File: config.mk
export PLATFORM = ihp-sg13g2
export DESIGN_NAME = lock_query_ctrl_flat
export DESIGN_NICKNAME = d
export VERILOG_FILES = /design/src/rtl/lock_query_ctrl_if.sv /design/src/rtl/lock_query_ctrl.sv /design/src/flat_wrapper.sv
export SDC_FILE = /design/constraint.sdc
export NUM_CORES = 1
export LEC_CHECK = 0
export BUFFER_PORTS_ARGS = -buffer_cell sg13g2_buf_4
export CAP_MARGIN = 20
export CORE_MARGIN = 35
export CORE_UTILIZATION = 48
export DETAILED_ROUTE_END_ITERATION = 12
export PLACE_DENSITY = 0.77
export SYNTH_ARGS = -nofsm -noshare
export SYNTH_HDL_FRONTEND = slang
export SYNTH_SLANG_ARGS = --single-unit
File: constraint.sdc
create_clock -name clk -period 1.4 [get_ports clk]
set_input_delay 0.28 -clock clk [delete_from_list [all_inputs] [get_ports clk]]
set_output_delay 0.28 -clock clk [all_outputs]
set_load 0.005 [all_outputs]
File: src/rtl/lock_query_ctrl_if.sv
// Vector stream from the oracle/test harness into the lock query sequencer.
// A vector moves on a clock edge where vec_valid and vec_ready are both high; vec_x and
// vec_y_exp must be stable while vec_valid is high, and vec_ready never waits on vec_valid.
interface lock_query_ctrl_if #(
    parameter int NX = 10,
    parameter int NY = 11
);
    logic          vec_valid;
    logic          vec_ready;
    logic [NX-1:0] vec_x;
    logic [NY-1:0] vec_y_exp;

    modport master (output vec_valid, output vec_x, output vec_y_exp, input vec_ready);
    modport slave  (input vec_valid, input vec_x, input vec_y_exp, output vec_ready);
endinterface

File: src/rtl/lock_query_ctrl.sv
// Drives one locked FSM through a query: hold key, pulse reset, step vectors on a 4-cycle
// schedule, compare each Mealy output word with its expected word and report mismatches.
module lock_query_ctrl #(
    parameter int NX         = 10,
    parameter int NY         = 11,
    parameter int NK         = 1,
    parameter int LW         = 5,
    parameter int STOP_ON_MM = 0
) (
    input  logic              clk,
    input  logic              rst,
    input  logic              start,
    input  logic [NK-1:0]     key_in,
    input  logic [LW-1:0]     seq_len,
    lock_query_ctrl_if.slave  vec,
    output logic              dut_clk,
    output logic              dut_rst,
    output logic [NX-1:0]     dut_x,
    output logic [NK-1:0]     dut_key,
    input  logic [NY-1:0]     dut_y,
    output logic              busy,
    output logic              done,
    output logic              mismatch,
    output logic [LW-1:0]     mm_idx,
    output logic [LW-1:0]     mm_cnt,
    output logic [2:0]        dbg_state
);

    typedef enum logic [2:0] {
        IDLE   = 3'd0,
        DRST   = 3'd1,
        APPLY  = 3'd2,
        SETTLE = 3'd3,
        SAMPLE = 3'd4,
        ADV    = 3'd5,
        FIN    = 3'd6
    } state_t;

    state_t        state_q, state_d;
    logic          rst_cnt_q, rst_cnt_d;
    logic [LW-1:0] len_q, len_d;
    logic [LW-1:0] vcnt_q, vcnt_d;
    logic [NY-1:0] exp_q, exp_d;
    logic          dut_clk_q, dut_clk_d;
    logic          dut_rst_q, dut_rst_d;
    logic [NX-1:0] dut_x_q, dut_x_d;
    logic [NK-1:0] dut_key_q, dut_key_d;
    logic          vec_ready_q, vec_ready_d;
    logic          busy_q, busy_d;
    logic          done_q, done_d;
    logic          mismatch_q, mismatch_d;
    logic [LW-1:0] mm_idx_q, mm_idx_d;
    logic [LW-1:0] mm_cnt_q, mm_cnt_d;

    always_comb begin
        state_d     = state_q;
        rst_cnt_d   = rst_cnt_q;
        len_d       = len_q;
        vcnt_d      = vcnt_q;
        exp_d       = exp_q;
        dut_clk_d   = 1'b1;
        dut_rst_d   = dut_rst_q;
        dut_x_d     = dut_x_q;
        dut_key_d   = dut_key_q;
        vec_ready_d = vec_ready_q;
        busy_d      = busy_q;
        done_d      = 1'b0;
        mismatch_d  = mismatch_q;
        mm_idx_d    = mm_idx_q;
        mm_cnt_d    = mm_cnt_q;

        case (state_q)
            IDLE: begin
                dut_rst_d = 1'b1;
                if (start) begin
                    dut_key_d  = key_in;
                    len_d      = seq_len;
                    mismatch_d = 1'b0;
                    mm_idx_d   = '0;
                    mm_cnt_d   = '0;
                    vcnt_d     = '0;
                    rst_cnt_d  = 1'b0;
                    if (seq_len == '0) begin
                        state_d = FIN;
                        done_d  = 1'b1;
                        busy_d  = 1'b0;
                    end else begin
                        state_d = DRST;
                        busy_d  = 1'b1;
                    end
                end
            end
            DRST: begin
                if (rst_cnt_q) begin
                    state_d     = APPLY;
                    dut_rst_d   = 1'b0;
                    vec_ready_d = 1'b1;
                end else begin
                    rst_cnt_d = 1'b1;
                end
            end
            APPLY: begin
                if (vec.vec_valid && vec_ready_q) begin
                    dut_x_d     = vec.vec_x;
                    exp_d       = vec.vec_y_exp;
                    vec_ready_d = 1'b0;
                    state_d     = SETTLE;
                end
            end
            SETTLE: state_d = SAMPLE;
            SAMPLE: begin
                // dut_y is sampled on the same edge that drops dut_clk, so the
                // compare sees the pre-transition Mealy output.
                if (dut_y != exp_q) begin
                    mismatch_d = 1'b1;
                    if (!mismatch_q) mm_idx_d = vcnt_q;
                    if (mm_cnt_q != {LW{1'b1}}) mm_cnt_d = mm_cnt_q + 1'b1;
                end
                dut_clk_d = 1'b0;
                state_d   = ADV;
            end
            ADV: begin
                if ((vcnt_q == len_q - 1'b1) || ((STOP_ON_MM != 0) && mismatch_q)) begin
                    state_d = FIN;
                    done_d  = 1'b1;
                    busy_d  = 1'b0;
                end else begin
                    vcnt_d      = vcnt_q + 1'b1;
                    vec_ready_d = 1'b1;
                    state_d     = APPLY;
                end
            end
            FIN: begin
                dut_rst_d = 1'b1;
                state_d   = IDLE;
            end
            default: state_d = IDLE;
        endcase
    end

    always_ff @(posedge clk or posedge rst) begin
        if (rst) begin
            state_q     <= IDLE;
            rst_cnt_q   <= 1'b0;
            len_q       <= '0;
            vcnt_q      <= '0;
            exp_q       <= '0;
            dut_clk_q   <= 1'b1;
            dut_rst_q   <= 1'b1;
            dut_x_q     <= '0;
            dut_key_q   <= '0;
            vec_ready_q <= 1'b0;
            busy_q      <= 1'b0;
            done_q      <= 1'b0;
            mismatch_q  <= 1'b0;
            mm_idx_q    <= '0;
            mm_cnt_q    <= '0;
        end else begin
            state_q     <= state_d;
            rst_cnt_q   <= rst_cnt_d;
            len_q       <= len_d;
            vcnt_q      <= vcnt_d;
            exp_q       <= exp_d;
            dut_clk_q   <= dut_clk_d;
            dut_rst_q   <= dut_rst_d;
            dut_x_q     <= dut_x_d;
            dut_key_q   <= dut_key_d;
            vec_ready_q <= vec_ready_d;
            busy_q      <= busy_d;
            done_q      <= done_d;
            mismatch_q  <= mismatch_d;
            mm_idx_q    <= mm_idx_d;
            mm_cnt_q    <= mm_cnt_d;
        end
    end

    assign vec.vec_ready = vec_ready_q;
    assign dut_clk       = dut_clk_q;
    assign dut_rst       = dut_rst_q;
    assign dut_x         = dut_x_q;
    assign dut_key       = dut_key_q;
    assign busy          = busy_q;
    assign done          = done_q;
    assign mismatch      = mismatch_q;
    assign mm_idx        = mm_idx_q;
    assign mm_cnt        = mm_cnt_q;
    assign dbg_state     = state_q;

endmodule
File: src/flat_wrapper.sv
// flat-port wrapper written by rule: the top's interface ports become plain ports
module lock_query_ctrl_flat 
#(
    parameter int NX         = 10,
    parameter int NY         = 11,
    parameter int NK         = 1,
    parameter int LW         = 5,
    parameter int STOP_ON_MM = 0
)
  (clk, rst, start, key_in, seq_len, dut_clk, dut_rst, dut_x, dut_key, dut_y, busy, done, mismatch, mm_idx, mm_cnt, dbg_state, vec_vec_valid, vec_vec_x, vec_vec_y_exp, vec_vec_ready);
  lock_query_ctrl_if #(.NX(NX), .NY(NY)) vec_i ();
  input  logic clk;
  input  logic rst;
  input  logic start;
  input  logic [NK-1:0] key_in;
  input  logic [LW-1:0] seq_len;
  output logic dut_clk;
  output logic dut_rst;
  output logic [NX-1:0] dut_x;
  output logic [NK-1:0] dut_key;
  input  logic [NY-1:0] dut_y;
  output logic busy;
  output logic done;
  output logic mismatch;
  output logic [LW-1:0] mm_idx;
  output logic [LW-1:0] mm_cnt;
  output logic [2:0] dbg_state;
  input wire logic [$bits(vec_i.vec_valid)-1:0] vec_vec_valid;
  input wire logic [$bits(vec_i.vec_x)-1:0] vec_vec_x;
  input wire logic [$bits(vec_i.vec_y_exp)-1:0] vec_vec_y_exp;
  output wire logic [$bits(vec_i.vec_ready)-1:0] vec_vec_ready;
  assign vec_i.vec_valid = vec_vec_valid;
  assign vec_i.vec_x = vec_vec_x;
  assign vec_i.vec_y_exp = vec_vec_y_exp;
  assign vec_vec_ready = vec_i.vec_ready;
  lock_query_ctrl #(.NX(NX), .NY(NY), .NK(NK), .LW(LW), .STOP_ON_MM(STOP_ON_MM)) u_core (.clk(clk), .rst(rst), .start(start), .key_in(key_in), .seq_len(seq_len), .vec(vec_i), .dut_clk(dut_clk), .dut_rst(dut_rst), .dut_x(dut_x), .dut_key(dut_key), .dut_y(dut_y), .busy(busy), .done(done), .mismatch(mismatch), .mm_idx(mm_idx), .mm_cnt(mm_cnt), .dbg_state(dbg_state));
endmodule
[After elaboration in Yosys (flattened, before gate mapping)]
Cells that the tools add are included.
Word-level totals
  logic and storage cells: 89
  register bits after elaboration: 52
Operators by class
  equality and inequality tests: 17
  reductions and logical operators: 20
  $add $sub $neg: 3
  multiplexer cells: 34
Operators with widths (count)
  $mux W5: 6
  $pmux W5 S2: 3
  $pmux W3 S6: 1
  $mux W3: 5
  $mux W1: 13
  $reduce_and A3 Y1: 4
  $reduce_and A4 Y1: 3
  $ne A11 B11 Y1: 1
  $add A5 B1 Y5 const B: 2
  $ne A2 B1 Y1 const B: 5
  $pmux W1 S2: 5
  $eq A3 B3 Y1 const B: 3
  $reduce_and A2 Y1: 4
  $reduce_bool A2 Y1: 4
  $eq A3 B2 Y1 const B: 2
  $ne A2 B2 Y1 const B: 3
  $eq A5 B5 Y1: 1
  $logic_not A5 Y1: 1
  $ne A5 B5 Y1 const B: 1
  $sub A5 B1 Y5 const B: 1
  $eq A3 B1 Y1 const B: 1
  $logic_not A3 Y1: 1
  $pmux W1 S3: 1
  $reduce_bool A3 Y1: 1
  2 further kinds: 2

[Depth between registers and ports, before layout]
Gate-level depths: netlist of the first run.
  depth after elaboration: 4
  mapped depth: 7
  depth with buffers taken out: 6

[Worst setup path before layout of the first run]
Ideal clock, no wire load.
  path type: reg-to-reg
  start point: register u_core.len_q[1]
  end point: register u_core.vcnt_q[2]
  setup slack: 0.216 ns
  library setup time: 0.122 ns
  arrival time: 1.062 ns
  cell stages (with the launch flop): 7
  required time: 1.278 ns
  path through: dfrbpq_1 -> nor3_2 -> mux2_1 -> a22oi_1 -> or2_2 -> and4_1 -> mux2_1
On the way
  cells in the longest elaborated chain, start to end: 4
Ends and longest elaborated chain
  from (decl): RTL line lock_query_ctrl.sv:41  | logic [LW-1:0] len_q, len_d;
  from (signal assigned): RTL line lock_query_ctrl.sv:161  | len_q <= len_d;
  $sub A5 B1 Y5: RTL line lock_query_ctrl.sv:123  | if ((vcnt_q == len_q - 1'b1) || ((STOP_ON_MM != 0) && mismatch_q)) begin
  $eq A5 B5 Y1: RTL line lock_query_ctrl.sv:123
  $ne A2 B2 Y1 (no line)
  $reduce_and A3 Y1 (no line)
  to (signal assigned): RTL line lock_query_ctrl.sv:162  | vcnt_q <= vcnt_d;
  to (decl): RTL line lock_query_ctrl.sv:42  | logic [LW-1:0] vcnt_q, vcnt_d;
Every way passes these cells.
A chain may end at the register's enable or synchronous reset.

[Worst setup path after layout of the first run]
  start point: register u_core.state_q[1], in the netlist u_core.dbg_state[1]
  end point: register u_core.dut_x_q[5], in the netlist u_core.dut_x[5]
On the way
  cells in the longest elaborated chain, start to end: 2
Ends and longest elaborated chain
  from (decl): RTL line lock_query_ctrl.sv:39  | state_t state_q, state_d;
  from (signal assigned): RTL line lock_query_ctrl.sv:159  | state_q <= state_d;
  $eq A3 B2 Y1: RTL line lock_query_ctrl.sv:72  | case (state_q)
  $reduce_and A2 Y1 (no line)
  to (signal assigned): RTL line lock_query_ctrl.sv:166  | dut_x_q <= dut_x_d;
  to (decl): RTL line lock_query_ctrl.sv:46  | logic [NX-1:0] dut_x_q, dut_x_d;
Every way passes these cells.

==> results.txt, run 1 <==
In this run the critical register-to-register path is launched from u_core.dbg_state[1]. The average wire length per cell after detail routing came out at 28.88 um. The path with the worst hold slack has its endpoint at u_core.dut_x[4]. The number of clock sinks came out at 52. In this run the most critical hold path is launched from vec_vec_x[4]. The die outline width came out at 168.5 um. The proportion of synthesized chip area in sequential cells is between 50% and 60%. The worst hold path belongs to the class in2reg. The number of nets in the layout came out at 378. The initial core utilization came out at around half. Walking the worst path, the cells encountered are nor2b_1 -> nand3_1 -> nor2_1 -> buf_1 -> mux2_1. The post-synthesis sequential element count is between 50 and 60. 0 antenna diodes ended up in the layout. The initial antenna violation count is 0. The largest buffer count on any clock path came out at 2. The arrival time reported for the critical path endpoint came out at ~1.4 ns. The iteration-0 DRC count of the detailed router came out at 68.

The remaining max-slew budget at the tightest pin came out at 89.45%. The remaining routing DRC violations came out at 0. The final cycle utilization of the critical path came out at between 80% and 90%. In this design, the largest share of critical-path delay is due to simple AND/OR/NAND/NOR gates. Once detail routing completed, the nets flagged for antenna violations numbered 0. The number of cells on the worst hold path is 2.

The core occupancy in the finished layout came out at 63.40%. The number of placed I/O pins is between 70 and 80. The area of the multi-input gates is around 1900 um^2. Excluding fillers, the count of instances in the completed layout stands at around 340.

The total power per unit cell area is roughly 870 nW/um^2. The number of max-capacitance violations reported came out at 0. The total grt overflow is 0. Counting the fill cells in the layout gives between 400 and 500. In this run the vertical extent of the chip is between 150 and 200 um. The number of buffer cells added on primary ports is 71. The cell count after synthesis came out at between 200 and 250. The setup TNS is 0 ns. The clock-pin slew reported for the worst setup and hold paths after clock tree synthesis came out at 0.05 ns. Timing analysis after detailed placement gives a worst setup slack of 0.06030 ns. The share of layout cells above drive strength 1 is roughly 28%. The core outline area came out at 9299 um^2. The floorplan die area came out at 28380 um^2.

The final number of setup-violating endpoints came out at 0. Once detailed placement completed, the half-perimeter wirelength came to about 8000 um. Yosys attributes the largest share of cell area to dfrbpq_1, mux2_1, o21ai_1. The worst setup skew after layout came out at about 0.0047 ns.

The routed layout has slightly below 2k vias. The relative area change from synthesis to final layout came out at 26.67%. Counting cells, the worst reg-to-reg path comes to 5. The fmax is 0.7979 GHz.

The count of H-tree levels built during CTS came out at 3. The synthesized area is 4654 um^2. The endpoint identified for the worst register-to-register timing path is u_core.dut_x[5]. The number of nets in the synthesized netlist is roughly 280. Wires add up to roughly 9800 um.

The final period demand of the worst path came out at between 1 and 1.5 ns. The total iterations of the first detailed-routing run came out at 4. The number of well taps came out at 0. The global placement routability congestion is just under 0.5. Summing all non-filler instances in the final layout gives an area of 5895 um^2. At the later pin of the worst-skew pair, clock insertion delay measures ~0.23 ns. The delay contributed by the slowest stage of the critical path is 0.26 ns. The number of vias per cell after detailed routing is 5.888.

The first global-routing pass estimated approximately 15000 um of wire. Setup slack closes at around 0.15 ns. Across the VDD grid, the largest voltage drop is 7.785 mV.

The buffer count from post-CTS setup fixing is 0. The worst setup path is launched from a flop. In this run, placement finished with an instance count of 325. Buffers inserted to repair hold after CTS numbered 0. The worst setup path is captured at a flop.

The via count of the first global-routing pass is about 2.1k. Data on the critical path is required at its endpoint by ~1.5 ns. The number of placement rows came out at 25. The number of different library cells used by synthesis comes to 32. For this run, the number of Yosys warnings is 1. The total routing resource utilization after global routing came out at between 4 and 5%.

The root buffer cell is buf_4. The number of buffers and inverters on the critical path is 1. The dominant cell type by area after synthesis is dfrbpq_1. The sequential cells in the finished layout cover a total of roughly 2500 um^2. The final number of max-transition violations came out at 0. The mean area per synthesized cell is ~20 um^2.

Along the worst path, the maximum fanout reaches 8. The measured slew at the worst slew-check pin came out at ~0.26 ns. The master of the slowest instance on the critical path is dfrbpq_1. Entering global routing, the biggest net connects 9 pins. The cell depth of the worst setup path came out at 5. The instance area after placement is between 5000 and 6000 um^2.

Summed over all cells, the static leakage comes to approximately 250 nW. The number of instances resized during post-cts repair came out at 0. The flow ran to the end, and the final reports show no timing, DRC or antenna violations. The number of max-fanout violations in the final report is 0. The critical path in this run is classified as reg2reg. Setup repair after global routing left no endpoint under its margin. TritonCTS built the clock tree. The share of Yosys cell area claimed by the top area cell type is about 55%. The final hold violation count came out at 0. The minimum setup slack among reg-to-reg paths is between 0.1 and 0.15 ns.

In this run, CTS created clock tree buffers numbering 9.
==> routing by layer <==
| metal | track usage (%) | up-vias | routed length, um |
|---|---|---|---|
| Metal1 | - | 1068 | - |
| Metal2 | 12.23 | 909 | 5637 |
| Metal3 | 7.004 | 13 | 4068 |
| Metal4 | 0 | 0 | 55 |
| Metal5 | 0 | - | 0 |
==> flip-flops by register name, summed over array words and instances (netlist names), 3 cells and up <==
signal,cells
u_core.exp_q,11
u_core.dut_x,10
u_core.len_q,5
u_core.mm_cnt,5
u_core.mm_idx,5
u_core.vcnt_q,5
u_core.dbg_state,3
==> cell type report <==
| class | count | area share, % |
|---|---|---|
| Multi-Input combinational cell | 165 | 32.29 |
| Inverter | 15 | 1.600 |
| Clock buffer | 9 | 2.216 |
| Timing Repair Buffer | 93 | 20.31 |
| Clock inverter | 4 | 0.3693 |
| Sequential cell | 52 | 43.21 |
==> power breakdown <==
part           switching (mW)  internal, mW
combinational           0.639         0.893
clock                   0.308         0.246
sequential              0.290          2.76
==> how the worst max path moves through the flow <==
stage	startpoint	slack, ns	endpoint
after global placement	dut_y[5]	0.08	u_core.mm_cnt[0]
after global routing	u_core.dbg_state[1]	0.007	u_core.dut_x[8]
after detailed placement	dut_y[5]	0.06	u_core.mm_cnt[2]
after floorplan	rst	0.002	u_core.busy
final	u_core.dbg_state[1]	0.15	u_core.dut_x[5]
after CTS	u_core.dbg_state[1]	0.11	u_core.dut_x[5]
==> through the flow <==
step                      hold WS, ns  power (mW)
after floorplan                0.2778       3.976
after global placement         0.2883       4.599
after detailed placement       0.2908       4.637
after CTS                      0.2307       5.200
after global routing           0.2085       5.438
final                          0.2382       5.140
==> cells in the mapped netlist <==
library cell	instances
a21o_1	7
buf_2	1
nand3_1	12
buf_1	2
mux2_2	1
a221oi_1	1
inv_1	14
and2_1	7
nand2b_1	4
dfrbpq_1	52
inv_8	1
nand3b_1	2
and4_1	1
nor3_1	3
xnor2_1	12
buf_4	1
or4_1	1
a21oi_1	11
a22oi_1	6
or2_2	1
buf_8	3
nand2_2	1
nand4_1	3
nand2_1	13
nor2b_1	7
nor4_1	3
o21ai_1	20
nor2_1	12
xor2_1	2
mux2_1	29
nor3_2	3
nor2_2	3
==> layout by cell type, fill, tap and decap left out, types with 12 or more instances in the layout <==
cell type  instances
xnor2_1           12
nand2_1           13
mux2_1            29
o21ai_1           20
nand3_1           12
inv_1             18
dfrbpq_1          52
buf_4             80
nor2_1            12
buf_1             18
==> cell families after synthesis <==
logic type / count (synthesis) / share of synthesized area [%]
multiplexers: 30 / 11.74
flip-flops: 52 / 54.74
AND/OR/NAND/NOR: 76 / 15.13
AO/OA/AOI/OAI: 45 / 9.664
buffers and inverters: 22 / 4.367
XOR/XNOR: 14 / 4.367
Note: power is estimated with default switching activity, not from simulation.
==> inputs of run 2 (changes only) <==
--- a/config.mk
+++ b/config.mk
@@ -11,6 +11,7 @@
 export CORE_UTILIZATION = 48
 export DETAILED_ROUTE_END_ITERATION = 12
 export PLACE_DENSITY = 0.77
+export RECOVER_POWER = 100
 export SYNTH_ARGS = -nofsm -noshare
 export SYNTH_HDL_FRONTEND = slang
 export SYNTH_SLANG_ARGS = --single-unit
==> results.txt, run 2 (synthesis results as in run 1) <==
The run finished with clean final reports. The count of H-tree levels built during CTS came out at 3. The final hold violation count is 0. The instance area after placement is about 5700 um^2.

The share of total power dissipated in combinational logic is 28.8%. The arrival time reported for the critical path endpoint came out at between 1 and 1.5 ns. The maximum net fanout on the critical path came out at 6. The root buffer cell is buf_4.

The total power per unit cell area came out at 861.4 nW/um^2. The core occupancy in the finished layout came out at a little over three fifths. The wire length after detailed routing came out at slightly below 10000 um. The finished layout holds 338 standard cells, fillers aside. The placement-stage worst setup slack came out at approximately 0.06 ns.

The largest buffer count on any clock path came out at 2. The number of buffer cells added on primary ports came out at just over 70. The share of layout cells above drive strength 1 is between 15 and 20%.

The iteration-0 DRC count of the detailed router came out at 73. The worst register-to-register path ends at u_core.vcnt_q[2]. The kind of end point of the critical path is a flop. In this run, CTS created clock tree buffers numbering 9. The number of placed I/O pins is 72. Once the floorplan was initialized, standard cells occupied 50.05% of the core.

Fill cells in the final layout number between 400 and 500. In the final design database the tool counted about 380 nets. The fraction of power consumed by the clock network came out at between 10% and 20%. The signal on the critical path passes through nor3_1 -> mux2_1 -> a22oi_1 -> or2_2 -> and4_1 -> mux2_1. u_core.exp_q holds more flip-flops than any other register. The type of origin of the critical path is a flop. The number of max-capacitance violations reported came out at 0. In the layout the commonest cells are dfrbpq_1, buf_4, mux2_1. The length of routed wiring on Metal2 came out at ~5700 um. TritonCTS built the clock tree. The floorplan die area came out at around 28000 um^2. The switching power came out at between 1 and 1.5 mW. The final number of max-transition violations was 0. The clock latency on the worst-skew pair came out at ~0.23 ns. The number of placement rows is 25. The die outline width is around 170 um. The post-cts hold buffer count came out at 0. 0 antenna diodes ended up in the layout. The via count of the first global-routing pass came to 2100. The detailed-route via count came out at between 1.5k and 2k.

The critical path required time came out at roughly 1.5 ns. The final period demand of the worst path is roughly 1.3 ns. Cell internal power was estimated by the tool at 3.825 mW. Derived from the worst setup path, the maximum achievable clock frequency is about 0.8 GHz. The clock net in this run drives a total of 52 sinks.

The delay contributed by the slowest stage of the critical path came out at 0.23 ns. The routed length on Metal3 is around 4000 um. The vertical extent of the die is ~170 um.

Headroom to the max-slew limit came out at 84.50%. The register with the most flip-flops in the layout has 11 of them. Once the clock tree was built, the resizer swapped 0 gates to a different size. The HPWL after detailed placement is between 8000 and 9000 um. The remaining routing DRC violations is 0. The worst hold path belongs to the class in2reg.

The final number of setup-violating endpoints is 0. The total iterations of the first detailed-routing run is 4. The initial antenna violation count came out at 0. The detailed-routed wire length on Metal4 is 62 um. The number of cells on the worst hold path is 2. The flow inserted 0 tap cells. The switching part of the total is about a quarter. The minimum setup slack among reg-to-reg paths came out at approximately 0.12 ns. The final worst slack is around 0.12 ns. Counting stages on the worst path, the most repeated cell is mux2_1. The final antenna-violating net count came out at 0.

Clock skew on the completed layout was measured at just under 0.005 ns. The global-route wire length before repair is 14710 um. Adding up every negative setup slack in the final design gives 0 ns. The total non-filler cell area in the finished layout is 5837 um^2.

The total grt overflow is 0. In the finished design, the share of the clock period the worst path needs comes to roughly nine tenths. The startpoint identified for the worst hold timing path is vec_vec_x[4]. The worst hold path terminates at u_core.dut_x[4].

The number of max-fanout violations in the final report came out at 0. Broken down by cell family, the worst path's largest delay share belongs to simple AND/OR/NAND/NOR gates. The average wire length per cell after detail routing is roughly 29 um. The core outline area came out at 9299 um^2. The measured slew at the worst slew-check pin came out at approximately 0.39 ns.

The number of buffers and inverters on the critical path is 0. The logic depth of the worst register-to-register path came out at 6. Relative to the synthesized area, the layout overhead comes to 25.42%. The clock-pin slew reported for the worst setup and hold paths after clock tree synthesis came out at 0.05 ns. Setup repair after global routing left no endpoint under its margin. The number of vias per cell after detailed routing is slightly below 6. The worst setup path category is reg2reg. The worst supply voltage drop on vdd came out at 7.768 mV. Of the total power, registers draw ~60%. The number of placed cells counting well taps came out at ~330.

The pin count of the biggest net entering global routing came out at 9. The static leakage power is between 200 and 300 nW. The startpoint identified for the worst register-to-register timing path is u_core.len_q[1].

The total routing resource utilization after global routing is about 4.7%. The slowest stage of the critical path is the dfrbpq_1 cell. The global placement routability congestion came out at about 0.49.

Leaving out fill and tap cells, the most frequent cell in the layout is dfrbpq_1. The buffer count from post-CTS setup fixing came out at 0.
==> run 2: changes by cell type in the layout (fill, tap and decap cells not counted) <==
cell / before / now
buf_1: 18 / 26
buf_2: 4 / 0
buf_4: 80 / 48
dlygate4sd2_1: 0 / 28
nor3_1: 3 / 6
nor3_2: 3 / 0
==> run 2: metal layers <==
metal	global-route usage (%)	vias up	share of wire [%]
Metal5	0	-	0
Metal4	0	0	0.64
Metal3	7.004	18	41
Metal2	12.23	902	58
Metal1	-	1070	-
==> run 2: power groups by stage <==
stage	logic [mW]	registers, mW	clock network (mW)
after floorplan	0.970	3.01	0
after global placement	1.52	3.08	0
after detailed placement	1.55	3.09	0
after CTS	1.56	3.06	0.577
after global routing	1.61	3.08	0.633
final	1.45	3.03	0.554
==> run 2: area by class of cell <==
cell class / count / area (um^2) / share of cell area (%)
clock buffers: 9 / 130.6 / 2.238
multi-input cells: 165 / 1882 / 32.23
clock inverters: 4 / 21.77 / 0.3730
inverters: 15 / 94.35 / 1.616
repair buffers: 93 / 1161 / 19.89
flip-flops and latches: 52 / 2547 / 43.64
==> run 2: stage by stage <==
step | total power [mW] | hold WS (ns)
final | 5.028 | 0.2374
after global routing | 5.320 | 0.2085
after CTS | 5.200 | 0.2307
after detailed placement | 4.637 | 0.2908
after global placement | 4.599 | 0.2883
after floorplan | 3.976 | 0.2778
==> run 2: worst max path at each step <==
stage | from | endpoint | slack, ns | cells past startpoint
6_report | u_core.len_q[1] | u_core.vcnt_q[2] | 0.12 | 6
5_1_grt | u_core.dbg_state[1] | u_core.dut_x[8] | 0.007 | 5
4_1_cts | u_core.dbg_state[1] | u_core.dut_x[5] | 0.11 | 5
3_5_place_dp | dut_y[5] | u_core.mm_cnt[2] | 0.06 | 8
3_3_place_gp | dut_y[5] | u_core.mm_cnt[0] | 0.08 | 7
2_1_floorplan | rst | u_core.busy | 0.002 | 1
==> run 2: worst reg2reg max path: stages, from the launching register on <==
cell and delay, ns:
dfrbpq_1 0.23, nor3_1 0.18, mux2_1 0.20, a22oi_1 0.10
or2_2 0.14, and4_1 0.17, mux2_1 0.15
